**src/rtl/turing_arith_pkg.sv**
```systemverilog
// Arithmetic package shared by the shift-add multiplier and the restoring divider:
// common FSM state encoding and the iteration-counter width helper.
package turing_arith_pkg;

    typedef enum logic [1:0] {
        ST_IDLE = 2'd0,
        ST_RUN  = 2'd1,
        ST_DONE = 2'd2
    } arith_state_t;

    // Bits needed to hold an iteration count from n down to 0.
    function automatic int count_width(input int n);
        return $clog2(n + 1);
    endfunction

endpackage

```
**src/rtl/shift_add_multiplier.sv**
```systemverilog
// Sequential unsigned N x N -> 2N radix-2 shift-and-add multiplier with an external N-bit adder.
// Optional MULTIPLIER_ZERO_BYPASS_EN: a zero operand finishes one cycle after acceptance.
module shift_add_multiplier
    import turing_arith_pkg::*;
#(
    parameter int N = 8
) (
    input  logic             i_clock,
    input  logic             i_reset_n,
    input  logic             i_start,
    output logic             o_busy,
    output logic             o_finished,
    input  logic [N-1:0]     i_multiplicand,
    input  logic [N-1:0]     i_multiplier,
    output logic [2*N-1:0]   o_product,
    output logic [N-1:0]     o_adder_augend,
    output logic [N-1:0]     o_adder_addend,
    input  logic [N-1:0]     i_adder_sum,
    input  logic             i_adder_carry
);

    localparam int CW = count_width(N);

    arith_state_t     state, state_next;
    logic [2*N-1:0]   p_q;
    logic [N-1:0]     a_q;
    logic [CW-1:0]    count_q;
    logic             accept;
    logic             bypass;

    assign accept = i_start && ((state == ST_IDLE) || (state == ST_DONE));

`ifdef MULTIPLIER_ZERO_BYPASS_EN
    assign bypass = (i_multiplicand == '0) || (i_multiplier == '0);
`else
    assign bypass = 1'b0;
`endif

    always_comb begin
        state_next = state;
        case (state)
            ST_IDLE: if (accept) state_next = bypass ? ST_DONE : ST_RUN;
            ST_RUN:  if (count_q == CW'(1)) state_next = ST_DONE;
            ST_DONE: begin
                if (accept) state_next = bypass ? ST_DONE : ST_RUN;
                else        state_next = ST_IDLE;
            end
            default: state_next = ST_IDLE;
        endcase
    end

    always_ff @(posedge i_clock or negedge i_reset_n) begin
        if (!i_reset_n) begin
            state <= ST_IDLE;
        end else begin
            state <= state_next;
        end
    end

    // The adder result always enters the top of P, carry included, so no
    // iteration can lose a bit; a zero addend degenerates to a plain shift.
    always_ff @(posedge i_clock or negedge i_reset_n) begin
        if (!i_reset_n) begin
            p_q     <= '0;
            a_q     <= '0;
            count_q <= '0;
        end else if (accept) begin
            p_q     <= bypass ? '0 : {{N{1'b0}}, i_multiplier};
            a_q     <= i_multiplicand;
            count_q <= CW'(N);
        end else if (state == ST_RUN) begin
            p_q     <= {i_adder_carry, i_adder_sum, p_q[N-1:1]};
            count_q <= count_q - CW'(1);
        end
    end

    assign o_busy         = (state == ST_RUN);
    assign o_finished     = (state == ST_DONE);
    assign o_product      = p_q;
    assign o_adder_augend = p_q[2*N-1:N];
    assign o_adder_addend = p_q[0] ? a_q : '0;

endmodule

```
**config.mk**
```make
export PLATFORM = asap7
export DESIGN_NAME = shift_add_multiplier
export DESIGN_NICKNAME = d
export VERILOG_FILES = /design/src/rtl/turing_arith_pkg.sv /design/src/rtl/shift_add_multiplier.sv
export SDC_FILE = /design/constraint.sdc
export NUM_CORES = 1
export LEC_CHECK = 0
export BUFFER_PORTS_ARGS = -buffer_cell BUFx2_ASAP7_75t_R
export CORE_AREA = 1 1 13.6 7.6
export CORNER = WC
export DETAILED_ROUTE_END_ITERATION = 10
export DIE_AREA = 0 0 14.6 8.6
export PLACE_DENSITY = 0.62
export SYNTH_ARGS = -nofsm -noshare
export SYNTH_HDL_FRONTEND = slang
export SYNTH_SLANG_ARGS = --single-unit
```
**constraint.sdc**
```tcl
# times in ps, capacitances in fF
create_clock -name i_clock -period 440 [get_ports i_clock]
set_input_delay 88 -clock i_clock [delete_from_list [all_inputs] [get_ports i_clock]]
set_output_delay 88 -clock i_clock [all_outputs]
set_load 2 [all_outputs]
```
# Yosys cells after proc, flatten, opt, wreduce, memory -nomap -nowiden

Index checks and enable logic that the tools add are counted.

Add/subtract/negate cells: 1
Eq/ne operators: 5
Mux-type cells: 9
Reductions and logical operators: 5

Operator list:

| cell                                                 | count |
|---|---|
| two-way mux 16 bit                                   | 2 |
| two-way mux 4 bit                                    | 2 |
| two-way mux 8 bit                                    | 1 |
| one-hot mux 2 bit (3 select lines)                   | 1 |
| equality test 4 x 1 -> 1 bit (second input constant) | 1 |
| two-way mux 2 bit                                    | 2 |
| subtractor 4 x 1 -> 4 bit (second input constant)    | 1 |
| equality test 2 x 1 -> 1 bit (second input constant) | 1 |
| equality test 2 bit (second input constant)          | 1 |
| logical NOT 2 bit                                    | 1 |
| != test 2 x 1 -> 1 bit (second input constant)       | 1 |
| != test 2 bit (second input constant)                | 1 |
| AND reduction 2 bit                                  | 1 |
| nonzero test 2 bit                                   | 1 |
| logical AND 1 bit                                    | 1 |
| logical OR 1 bit                                     | 1 |
| two-way mux 1 bit                                    | 1 |

Flip-flop bits (word level): 30
Output and inout port bits: 34

# Depth between registers and ports, before layout

Gate-level depths: netlist of the first run.

Depth in word-level cells: 5
Gate-level depth with buffers: 6

# Least setup slack after synthesis of the first run

No wires, ideal clock.

Kind: register to output
Start point: reg state[0]
End point: out o_finished
Arrival time: 233.4 ps
Data required time: 352.0 ps
Slack: 118.6 ps
Cell stages (with the launch flop): 4
Path buffers: 2
Cells stage by stage: DFFASRHQNx1 > BUFx3 > BUFx2 > AND2x2

Word-level cells in the longest chain between the ends: 1

RTL lines:

| item                     | line                       | source |
|---|---|---|
| start: declaration       | shift_add_multiplier.sv:24 | `arith_state_t state, state_next;` |
| start signal: assignment | shift_add_multiplier.sv:56 | `state <= state_next;` |
| equality test 2 bit      | shift_add_multiplier.sv:78 | `assign o_finished = (state == ST_DONE);` |
| end: declaration         | shift_add_multiplier.sv:12 | `output logic o_finished,` |

Every way passes these cells.

# Worst setup path after layout of the first run

Start point: reg state[1]
End point: out o_finished

Same word-level chain as after synthesis.

==> results of run 1 <==
[cells in the mapped netlist (2+ instances only)]
| library cell | n |
|---|---|
| DFFASRHQNx1 | 30 |
| BUFx3 | 10 |
| AO21x1 | 17 |
| BUFx2 | 15 |
| INVx2 | 2 |
| NOR2x1 | 17 |
| AND2x2 | 5 |
| AO32x1 | 8 |
| INVx1 | 18 |
| AND4x1 | 2 |
| AO31x2 | 5 |
| OR3x1 | 8 |
| BUFx6f | 2 |
| AND3x1 | 9 |
| AO221x1 | 3 |
[sequential cells by signal (all words and copies together) (netlist names)]
| register | flops |
|---|---|
| state | 2 |
| count_q | 4 |
| o_product | 16 |
| a_q | 8 |
[final timing paths]
kind | endpoint | depth (start not counted) | slack [ps]
worst min-delay path | a_q[6] | 2 | 39
min in group asynchronous | o_product[11] | 1 | 50
worst min register to register | state[1] | 1 | 102
worst max-delay path | o_finished | 3 | 19
max in group asynchronous | a_q[4] | 1 | 347
worst max register to register | o_product[9] | 4 | 74
[timing repair]
action                                  CTS  global route
endpoints found under the hold margin     0             0
endpoints found under the setup margin    2             0
setup buffers                             2             0
resized for setup                         1             0
[through the flow]
stage	worst slack [ps]	instance area [sq um]
after floorplan	119	24.4
after global placement	50.7	28.2
after detailed placement	43.2	28.2
after CTS	16.8	29.3
after global routing	6.07	29.3
final	18.6	29.3
[layer usage]
layer | vias to the layer above | GRT usage, % | part of all wire [%] | wire length, um
M1 | 638 | - | - | -
M2 | 960 | 13.1 | 43 | 225
M3 | 123 | 7.99 | 40 | 209
M4 | 35 | 2.96 | 13 | 67
M5 | 0 | 1.66 | 4.0 | 21
M6 | 0 | 0 | 0 | 0
M7 | - | 0 | 0 | 0
[where the power goes]
group          switching, uW  total (uW)  internal [uW]
logic                   98.9         194           94.7
clock network           21.4        52.5           31.1
registers               22.7         134            111
total                    143         380            237
[cells by family after synthesis]
| group | Yosys count | share of synthesized area (%) |
|---|---|---|
| buf+inv | 47 | 13.7 |
| other cells | 1 | 0.189 |
| simple gates | 46 | 18.2 |
| compound gates | 36 | 18.8 |
| flops | 30 | 49.1 |
[area by class of cell]
cell class	instances	area share [%]
flip-flops and latches	30	38.8
multi-input cells	82	29.3
repair buffers	65	16.2
well taps	48	4.78
tie cells	30	4.48
clock buffers	8	3.29
inverters	20	3.14
==> impl_metrics.json, run 1 <==
{
  "outcome": "finished clean",
  "finalHoldViolations": 0,
  "avgViaCountPerCell": 6.20,
  "synth_area_per_cell_sq_um": 0.145,
  "wl_um": 523,
  "clockRootBuffer": "BUFx4",
  "ys_ff_latch": 30,
  "ys_warn_count": 1,
  "initial_core_util_pct": 28.5,
  "worstPathRequired_ps": 352,
  "crit_buf_inv": 2,
  "seq_area_frac_synth_pct": 49.1,
  "setup_viol": 0,
  "cts_tree": "done",
  "syn2layout_area_growth_pct": 26.4,
  "netlist.area_leader.share_pct": 49.1,
  "path_cells": "INVx2 -> AND2x2 -> BUFx2",
  "placedCellCount": 273,
  "htree_levels": 2,
  "synthDistinctLibCells": 24,
  "max_stage_delay_ps": 132,
  "grt_overflow": 0,
  "irDropWorstVdd_uv": 2250,
  "wire_per_inst_um": 1.85,
  "fin_crit_ps": 421,
  "cp.arrival_ps": 333,
  "portBuffers": 61,
  "r2r_start": "state[0]",
  "hp-class": "input pin to register",
  "synth_top_area_cell": "DFFASRHQNx1",
  "criticalPathCategory": "register to output pin",
  "clock_skew_ps": 3.75,
  "crit_fanout": 10,
  "grt_start_max_net_pins": 31,
  "clkSinkCount": 30,
  "async_reset_ff_share_pct": 100,
  "multi_input_area_sq_um": 8.57,
  "synth_area_sq_um": 23.2,
  "clockBufferDepth": 2,
  "row_count": 24,
  "crit_family": "flip-flops",
  "slowest_stage": "DFFASRHQNx1",
  "rsz0062_at_grt": "false",
  "post-route-period-util_pct": 95.8,
  "maxSlewViolCount": 0,
  "die_h_um": 8.60,
  "final_layout_size_suffix_gt1_share_pct": 37.4,
  "instances_no_fill": 283,
  "maxSlewHeadroom_pct": 33.5,
  "p_leak_uw": 0.259,
  "num_vias": 1756,
  "seq_area_sq_um": 11.4,
  "power_uw": 380,
  "startpoint": "state[1]",
  "die_w_um": 14.6,
  "finalSetupTns_ps": 0,
  "grt_first_pass_wirelength_um": 812,
  "grt_pass1_vias": 1564,
  "powerDensity_mw_per_mm2": 13000,
  "final_cell_mix": "66 x BUFx2, 30 x DFFASRHQNx1, 30 x TIEHIx1",
  "place.gp.congestion": 0.510,
  "cts_made_buffers": 5,
  "nNetsFinal": 262,
  "synth_ff_type": "DFFASRHQNx1",
  "post-route-drc-count": 0,
  "syn_inst": 160,
  "drt_iter0_drc": 40,
  "antenna_left": 0,
  "insertion_delay_ps": 77,
  "final_core_util_pct": 36.1,
  "mostFrequentLayoutCell": "BUFx2",
  "startpoint_type": "register",
  "crit_path_end_kind": "output pin",
  "synth_area_leaders": "DFFASRHQNx1 49%, AO21x1 6.4%, NOR2x1 6.4%, AO31x2 5.0%, BUFx2 4.7%",
  "grt_use_total_pct": 5.19,
  "fillerInstances": 406,
  "io_pins": 62,
  "fmax_mhz": 2370,
  "ctsHoldBuffers": 0,
  "die_area_sq_um": 126,
  "whs_ps": 38.9,
  "worstMarginPinSlew_ps": 213,
  "hpwl_um": 384,
  "drv_cap": 0,
  "diodes": 0,
  "core_sq_um": 81.2,
  "hold_start": "i_multiplicand[6]",
  "dr.pass1.iters": 2,
  "clk_pin_slew_ps": 29
}
No activity file was read; power rests on OpenSTA's default activity.
==> run 2, diff against run 1 <==
==> constraint.sdc (replaced) <==
# times in ps, capacitances in fF
create_clock -name i_clock -period 450 [get_ports i_clock]
set_input_delay 90 -clock i_clock [delete_from_list [all_inputs] [get_ports i_clock]]
set_output_delay 90 -clock i_clock [all_outputs]
set_load 2 [all_outputs]
==> run 2 against run 1 <==
Die area unchanged. Non-clock buffer count increased by 2. First-iteration DRC count down 33%. Setup slack better by 23 ps. Worst hold slack improved by 1.7 ps. Count of clock-buffer cells in the layout unchanged. Sequential share of layout area decreased by 0.19 points. Cell area rose by 0.50%. Combinational power about the same. Clock power down 2%. Critical endpoint is now o_adder_addend[3].
==> impl_metrics.json, run 2 (same netlist as run 1, synthesis figures left out) <==
{
  "p_int_uw": 233,
  "io_pins": 62,
  "clockRootBuffer": "BUFx4",
  "slowest_stage": "DFFASRHQNx1",
  "initial_core_util_pct": 28.5,
  "wl_m4_um": 65,
  "finalSetupTns_ps": 0,
  "instances_no_fill": 285,
  "placedCellCount": 275,
  "drt_iter0_drc": 27,
  "antenna_left": 0,
  "grt_pass1_vias": 1519,
  "seqPwrFrac_pct": 34.8,
  "criticalPathCategory": "register to output pin",
  "row_count": 24,
  "placed_cell_area_sq_um": 28.3,
  "p_sw_share_pct": 37.4,
  "insertion_delay_ps": 78,
  "fillerInstances": 406,
  "cts_made_buffers": 5,
  "finalHoldViolations": 0,
  "worstMarginPinSlew_ps": 214,
  "clkSinkCount": 30,
  "hpwl_um": 373,
  "nNetsFinal": 264,
  "syn2layout_area_growth_pct": 27.1,
  "worstPathRequired_ps": 360,
  "fmax_mhz": 2450,
  "wl_um": 511,
  "htree_levels": 2,
  "max_stage_delay_ps": 153,
  "p_leak_uw": 0.262,
  "crit_fanout": 9,
  "diodes": 0,
  "cts_tree": "done",
  "path_cells": "NOR2x1 -> BUFx2",
  "grt_start_max_net_pins": 31,
  "maxSlewViolCount": 0,
  "dr.pass1.iters": 4,
  "switchingPower_uw": 139,
  "irDropWorstVdd_uv": 2140,
  "startpoint_type": "register",
  "grt_overflow": 0,
  "grt_first_pass_wirelength_um": 775,
  "die_w_um": 14.6,
  "clk_pin_slew_ps": 29,
  "num_vias": 1724,
  "final_cell_mix": "67 x BUFx2, 30 x DFFASRHQNx1, 30 x TIEHIx1",
  "powerDensity_mw_per_mm2": 12600,
  "avgViaCountPerCell": 6.05,
  "crit_path_end_kind": "output pin",
  "wire_per_inst_um": 1.79,
  "clock_skew_ps": 5.20,
  "final_area_sq_um": 29.4,
  "maxSlewHeadroom_pct": 33.2,
  "outcome": "finished clean",
  "hp-class": "input pin to register",
  "clockBufferDepth": 2,
  "fin_crit_ps": 409,
  "grt_use_total_pct": 4.99,
  "cts_resized": 0,
  "die_area_sq_um": 126,
  "place.gp.congestion": 0.514,
  "drv_cap": 0,
  "wl_m3_um": 180,
  "clkPwrFrac_pct": 13.8,
  "drt-m2-wl_um": 242,
  "post-route-drc-count": 0,
  "portBuffers": 61,
  "rsz0062_at_grt": "false",
  "final_layout_size_suffix_gt1_share_pct": 38.0,
  "cp.arrival_ps": 319,
  "place_ws_ps": 74.5,
  "power_uw": 372,
  "mostFrequentLayoutCell": "BUFx2",
  "core_sq_um": 81.2,
  "post-route-period-util_pct": 90.9,
  "die_h_um": 8.60,
  "largest_reg_flops": 16,
  "comb_power_share_pct": 51.4,
  "setup_viol": 0,
  "setup_ws_ps": 41.1
}
==> run 2: worst paths after layout <==
check | startpoint | to | slack, ps | depth (start not counted)
worst max-delay path | o_product[0] | o_adder_addend[3] | 41 | 2
worst min register to register | o_product[13] | o_product[13] | 103 | 2
max in group asynchronous | i_reset_n | state[1] | 352 | 1
worst max register to register | state[0] | o_product[8] | 81 | 4
min in group asynchronous | i_reset_n | o_product[8] | 50 | 1
worst min-delay path | i_multiplicand[3] | a_q[3] | 41 | 2
==> run 2: area by class of cell <==
class / count / area (sq um) / share of cell area, %
tie cells: 30 / 1.31 / 4.46
flip-flops and latches: 30 / 11.4 / 38.7
well taps: 48 / 1.40 / 4.76
inverters: 20 / 0.904 / 3.07
repair buffers: 67 / 4.90 / 16.7
clock buffers: 8 / 0.962 / 3.27
multi-input cells: 82 / 8.57 / 29.1
==> run 2: metrics by stage <==
step           hold WS (ps)  util [%]
2_1_floorplan          61.8         -
3_3_place_gp            103      34.9
3_5_place_dp            104      34.9
4_1_cts                37.1      36.2
5_1_grt                34.6      36.2
6_report               40.7      36.2
==> run 2: timing repair <==
item                                    CTS  global route
setup buffers                             2             0
hold buffers                              0             0
endpoints found under the setup margin    2             0
==> run 2: critical path, delay by kind of cell (launching register included) <==
kind / cells / cell delay (ps)
buffers and inverters: 1 / 43
flip-flops: 1 / 153
AND/OR/NAND/NOR: 1 / 45
==> run 2: power groups by stage <==
stage / combinational (uW) / clock (uW) / sequential [uW]
6_report: 191 / 51.4 / 130
4_1_cts: 193 / 53.1 / 130
5_1_grt: 201 / 54.8 / 132
3_3_place_gp: 188 / 0 / 134
3_5_place_dp: 188 / 0 / 134
2_1_floorplan: 167 / 0 / 125
==> run 2: per-layer routing <==
| metal | share of wire [%] | GRT usage [%] |
|---|---|---|
| M3 | 35 | 6.46 |
| M4 | 13 | 3.19 |
| M5 | 4.3 | 1.80 |
| M2 | 47 | 13.6 |
| M6 | 0 | 0 |
| M7 | 0 | 0 |
==> run 3, diff against run 2 <==
--- a/config.mk
+++ b/config.mk
@@ -5,12 +5,13 @@
 export SDC_FILE = /design/constraint.sdc
 export NUM_CORES = 1
 export LEC_CHECK = 0
+export ABC_AREA = 1
 export BUFFER_PORTS_ARGS = -buffer_cell BUFx2_ASAP7_75t_R
-export CORE_AREA = 1 1 13.6 7.6
+export CORE_AREA = 1 1 13.3 7.4
 export CORNER = WC
 export DETAILED_ROUTE_END_ITERATION = 10
-export DIE_AREA = 0 0 14.6 8.6
-export PLACE_DENSITY = 0.62
+export DIE_AREA = 0 0 14.3 8.4
+export PLACE_DENSITY = 0.63
 export SYNTH_ARGS = -nofsm -noshare
 export SYNTH_HDL_FRONTEND = slang
 export SYNTH_SLANG_ARGS = --single-unit
==> run 3 against run 2 <==
Die area down 4.3%. Setup slack worse by 14 ps. Worst hold slack worse by 0.20 ps. Cell area down 1.3%. Synthesized cell count down 6.3%. First-iteration DRC count down 15%. Critical path depth unchanged. Sequential power about the same. Register-to-register slack better by 4 ps. Clock skew down 1.2 ps. Count of clock-buffer cells in the layout down 2. Largest power group unchanged. Highest routed layer unchanged.
==> impl_metrics.json, run 3 <==
{
  "outcome": "finished clean",
  "worstMarginPinSlew_ps": 201,
  "synth_area_per_cell_sq_um": 0.149,
  "async_reset_ff_share_pct": 100,
  "grt_overflow": 0,
  "powerDensity_mw_per_mm2": 12600,
  "insertion_delay_ps": 76,
  "hpwl_um": 345,
  "clkSinkCount": 30,
  "p_int_uw": 214,
  "clock_skew_ps": 3.99,
  "placedCellCount": 274,
  "crit_path_end_kind": "output pin",
  "grt_pass1_vias": 1541,
  "ctsHoldBuffers": 0,
  "num_vias": 1556,
  "ys_ff_latch": 30,
  "clkPwrFrac_pct": 11.6,
  "grt_start_max_net_pins": 31,
  "syn2layout_area_growth_pct": 30.0,
  "clk_pin_slew_ps": 29,
  "irDropWorstVdd_uv": 3470,
  "instances_no_fill": 281,
  "netlist.area_leader.share_pct": 50.9,
  "rsz0062_at_grt": "false",
  "antenna_left": 0,
  "avgViaCountPerCell": 5.54,
  "crit_family": "flip-flops",
  "die_w_um": 14.3,
  "final_cell_mix": "63 x BUFx2, 30 x DFFASRHQNx1, 30 x TIEHIx1",
  "dr.pass1.iters": 2,
  "clockBufferDepth": 2,
  "slowest_stage": "DFFASRHQNx1",
  "post-route-drc-count": 0,
  "fmax_mhz": 2370,
  "cts_tree": "done",
  "synth_most_common_cell": "DFFASRHQNx1",
  "setup_viol": 0,
  "mostFrequentLayoutCell": "BUFx2",
  "grt_first_pass_wirelength_um": 704,
  "io_pins": 62,
  "nNetsFinal": 263,
  "drv_cap": 0,
  "synthTopCellsByCount": "30 x DFFASRHQNx1, 26 x NOR2x1, 23 x INVx1, 11 x AO21x1, 10 x BUFx2",
  "p_leak_uw": 0.250,
  "synth_area_leaders": "DFFASRHQNx1 51%, NOR2x1 10%, INVx1 4.5%, AO21x1 4.3%, OAI21x1 3.7%",
  "clockRootBuffer": "BUFx4",
  "wire_per_inst_um": 1.58,
  "crit_fanout": 10,
  "place.gp.congestion": 0.494,
  "finalSetupTns_ps": 0,
  "whs_ps": 40.5,
  "worstPathRequired_ps": 360,
  "final_layout_size_suffix_gt1_share_pct": 38.3,
  "startpoint_type": "register",
  "comb_power_share_pct": 52.4,
  "p_sw_share_pct": 41.2,
  "wl_um": 443,
  "switchingPower_uw": 150,
  "ys_warn_count": 1,
  "core_sq_um": 76.1,
  "cts_made_buffers": 5,
  "path_cells": "NOR2x1 -> BUFx2",
  "criticalPathCategory": "register to output pin",
  "max_stage_delay_ps": 161,
  "seq_area_frac_synth_pct": 50.9,
  "crit_buf_inv": 1,
  "synthDistinctLibCells": 23,
  "syn_inst": 150,
  "finalHoldViolations": 0,
  "largest_reg_flops": 16,
  "post-route-period-util_pct": 93.9,
  "cts_resized": 0,
  "row_count": 23,
  "die_area_sq_um": 120,
  "drt_iter0_drc": 23,
  "maxSlewHeadroom_pct": 37.1,
  "die_h_um": 8.40,
  "hp-class": "input pin to register",
  "post-cts-setup-buffer-count": 0,
  "fin_crit_ps": 423,
  "synth_top_area_cell": "DFFASRHQNx1",
  "initial_core_util_pct": 29.3,
  "seqPwrFrac_pct": 36.0,
  "grt_use_total_pct": 4.74,
  "synth_area_sq_um": 22.3,
  "place_ws_ps": 85.2,
  "setup_ws_ps": 27.3,
  "synth_ff_type": "DFFASRHQNx1",
  "cp.arrival_ps": 333,
  "portBuffers": 61,
  "htree_levels": 2,
  "diodes": 0,
  "maxSlewViolCount": 0
}
[run 3: cell count changes after synthesis, sizes merged, moves of 4 or more]
cell,change
AND3,-8
AO21,-6
AO22,+8
AO31,-5
AO32,-8
BUF,-13
INV,+4
NAND2,+9
NOR2,+11
OA21,+4
OAI21,+6
OR3,-8
[run 3: final timing paths]
check,from,endpoint,slack (ps),depth (start not counted)
setup reg to reg,state[1],o_product[0],85,5
min in group asynchronous,i_reset_n,state[1],48,1
setup / recovery,o_product[0],o_adder_addend[3],27,2
hold / removal,i_multiplier[0],o_product[0],40,3
hold reg to reg,o_product[7],o_product[7],91,1
max in group asynchronous,i_reset_n,o_product[9],358,1
[run 3: final cells by class]
type,count,area (sq um)
inverter,24,1.06
tap,46,1.34
timing repair buffer,63,4.59
sequential,30,11.4
tie,30,1.31
multi-input combinational,81,8.59
fill,415,47.1
clock inverter,1,0.0729
clock buffer,6,0.685
[run 3: worst min-delay path: cells and delay by family]
family          cells  cell delay (ps)
compound gates      2               27
buf+inv             1               24
[run 3: kinds of logic (layout without fill, tap and decap cells)]
family / count (synthesis) / after routing / synth area share (%)
buffers and inverters: 38 / 94 / 10.4
other: 1 / 30 / 0.196
and+or+nand+nor: 45 / 45 / 20.4
AOI/OAI and AO/OA: 36 / 36 / 18.1
DFF: 30 / 30 / 50.9
[run 3: per-layer routing]
layer  vias to the layer above  wire (um)  part of all wire (%)  track usage, %
M7                           -          0                     0               0
M1                         598          -                     -               -
M2                         822        199                    45            11.1
M5                           0         31                   7.0            2.17
M4                          40         40                   9.0            2.36
M3                          96        171                    39            7.79
M6                           0          0                     0               0
[run 3: stage by stage]
| stage | cell area [sq um] | utilization [%] | total power, uW |
|---|---|---|---|
| 3_3_place_gp | 28.3 | 37.1 | 325 |
| 6_report | 29.0 | 38.1 | 365 |
| 3_5_place_dp | 28.3 | 37.1 | 326 |
| 5_1_grt | 29.0 | 38.1 | 381 |
| 4_1_cts | 29.0 | 38.1 | 369 |
| 2_1_floorplan | 23.6 | - | 286 |
[run 3: power groups by stage]
stage | clock network, uW | logic [uW] | registers (uW)
3_5_place_dp | 0 | 193 | 133
6_report | 42.2 | 191 | 131
3_3_place_gp | 0 | 192 | 133
4_1_cts | 43.6 | 194 | 132
2_1_floorplan | 0 | 159 | 127
5_1_grt | 45.6 | 202 | 134
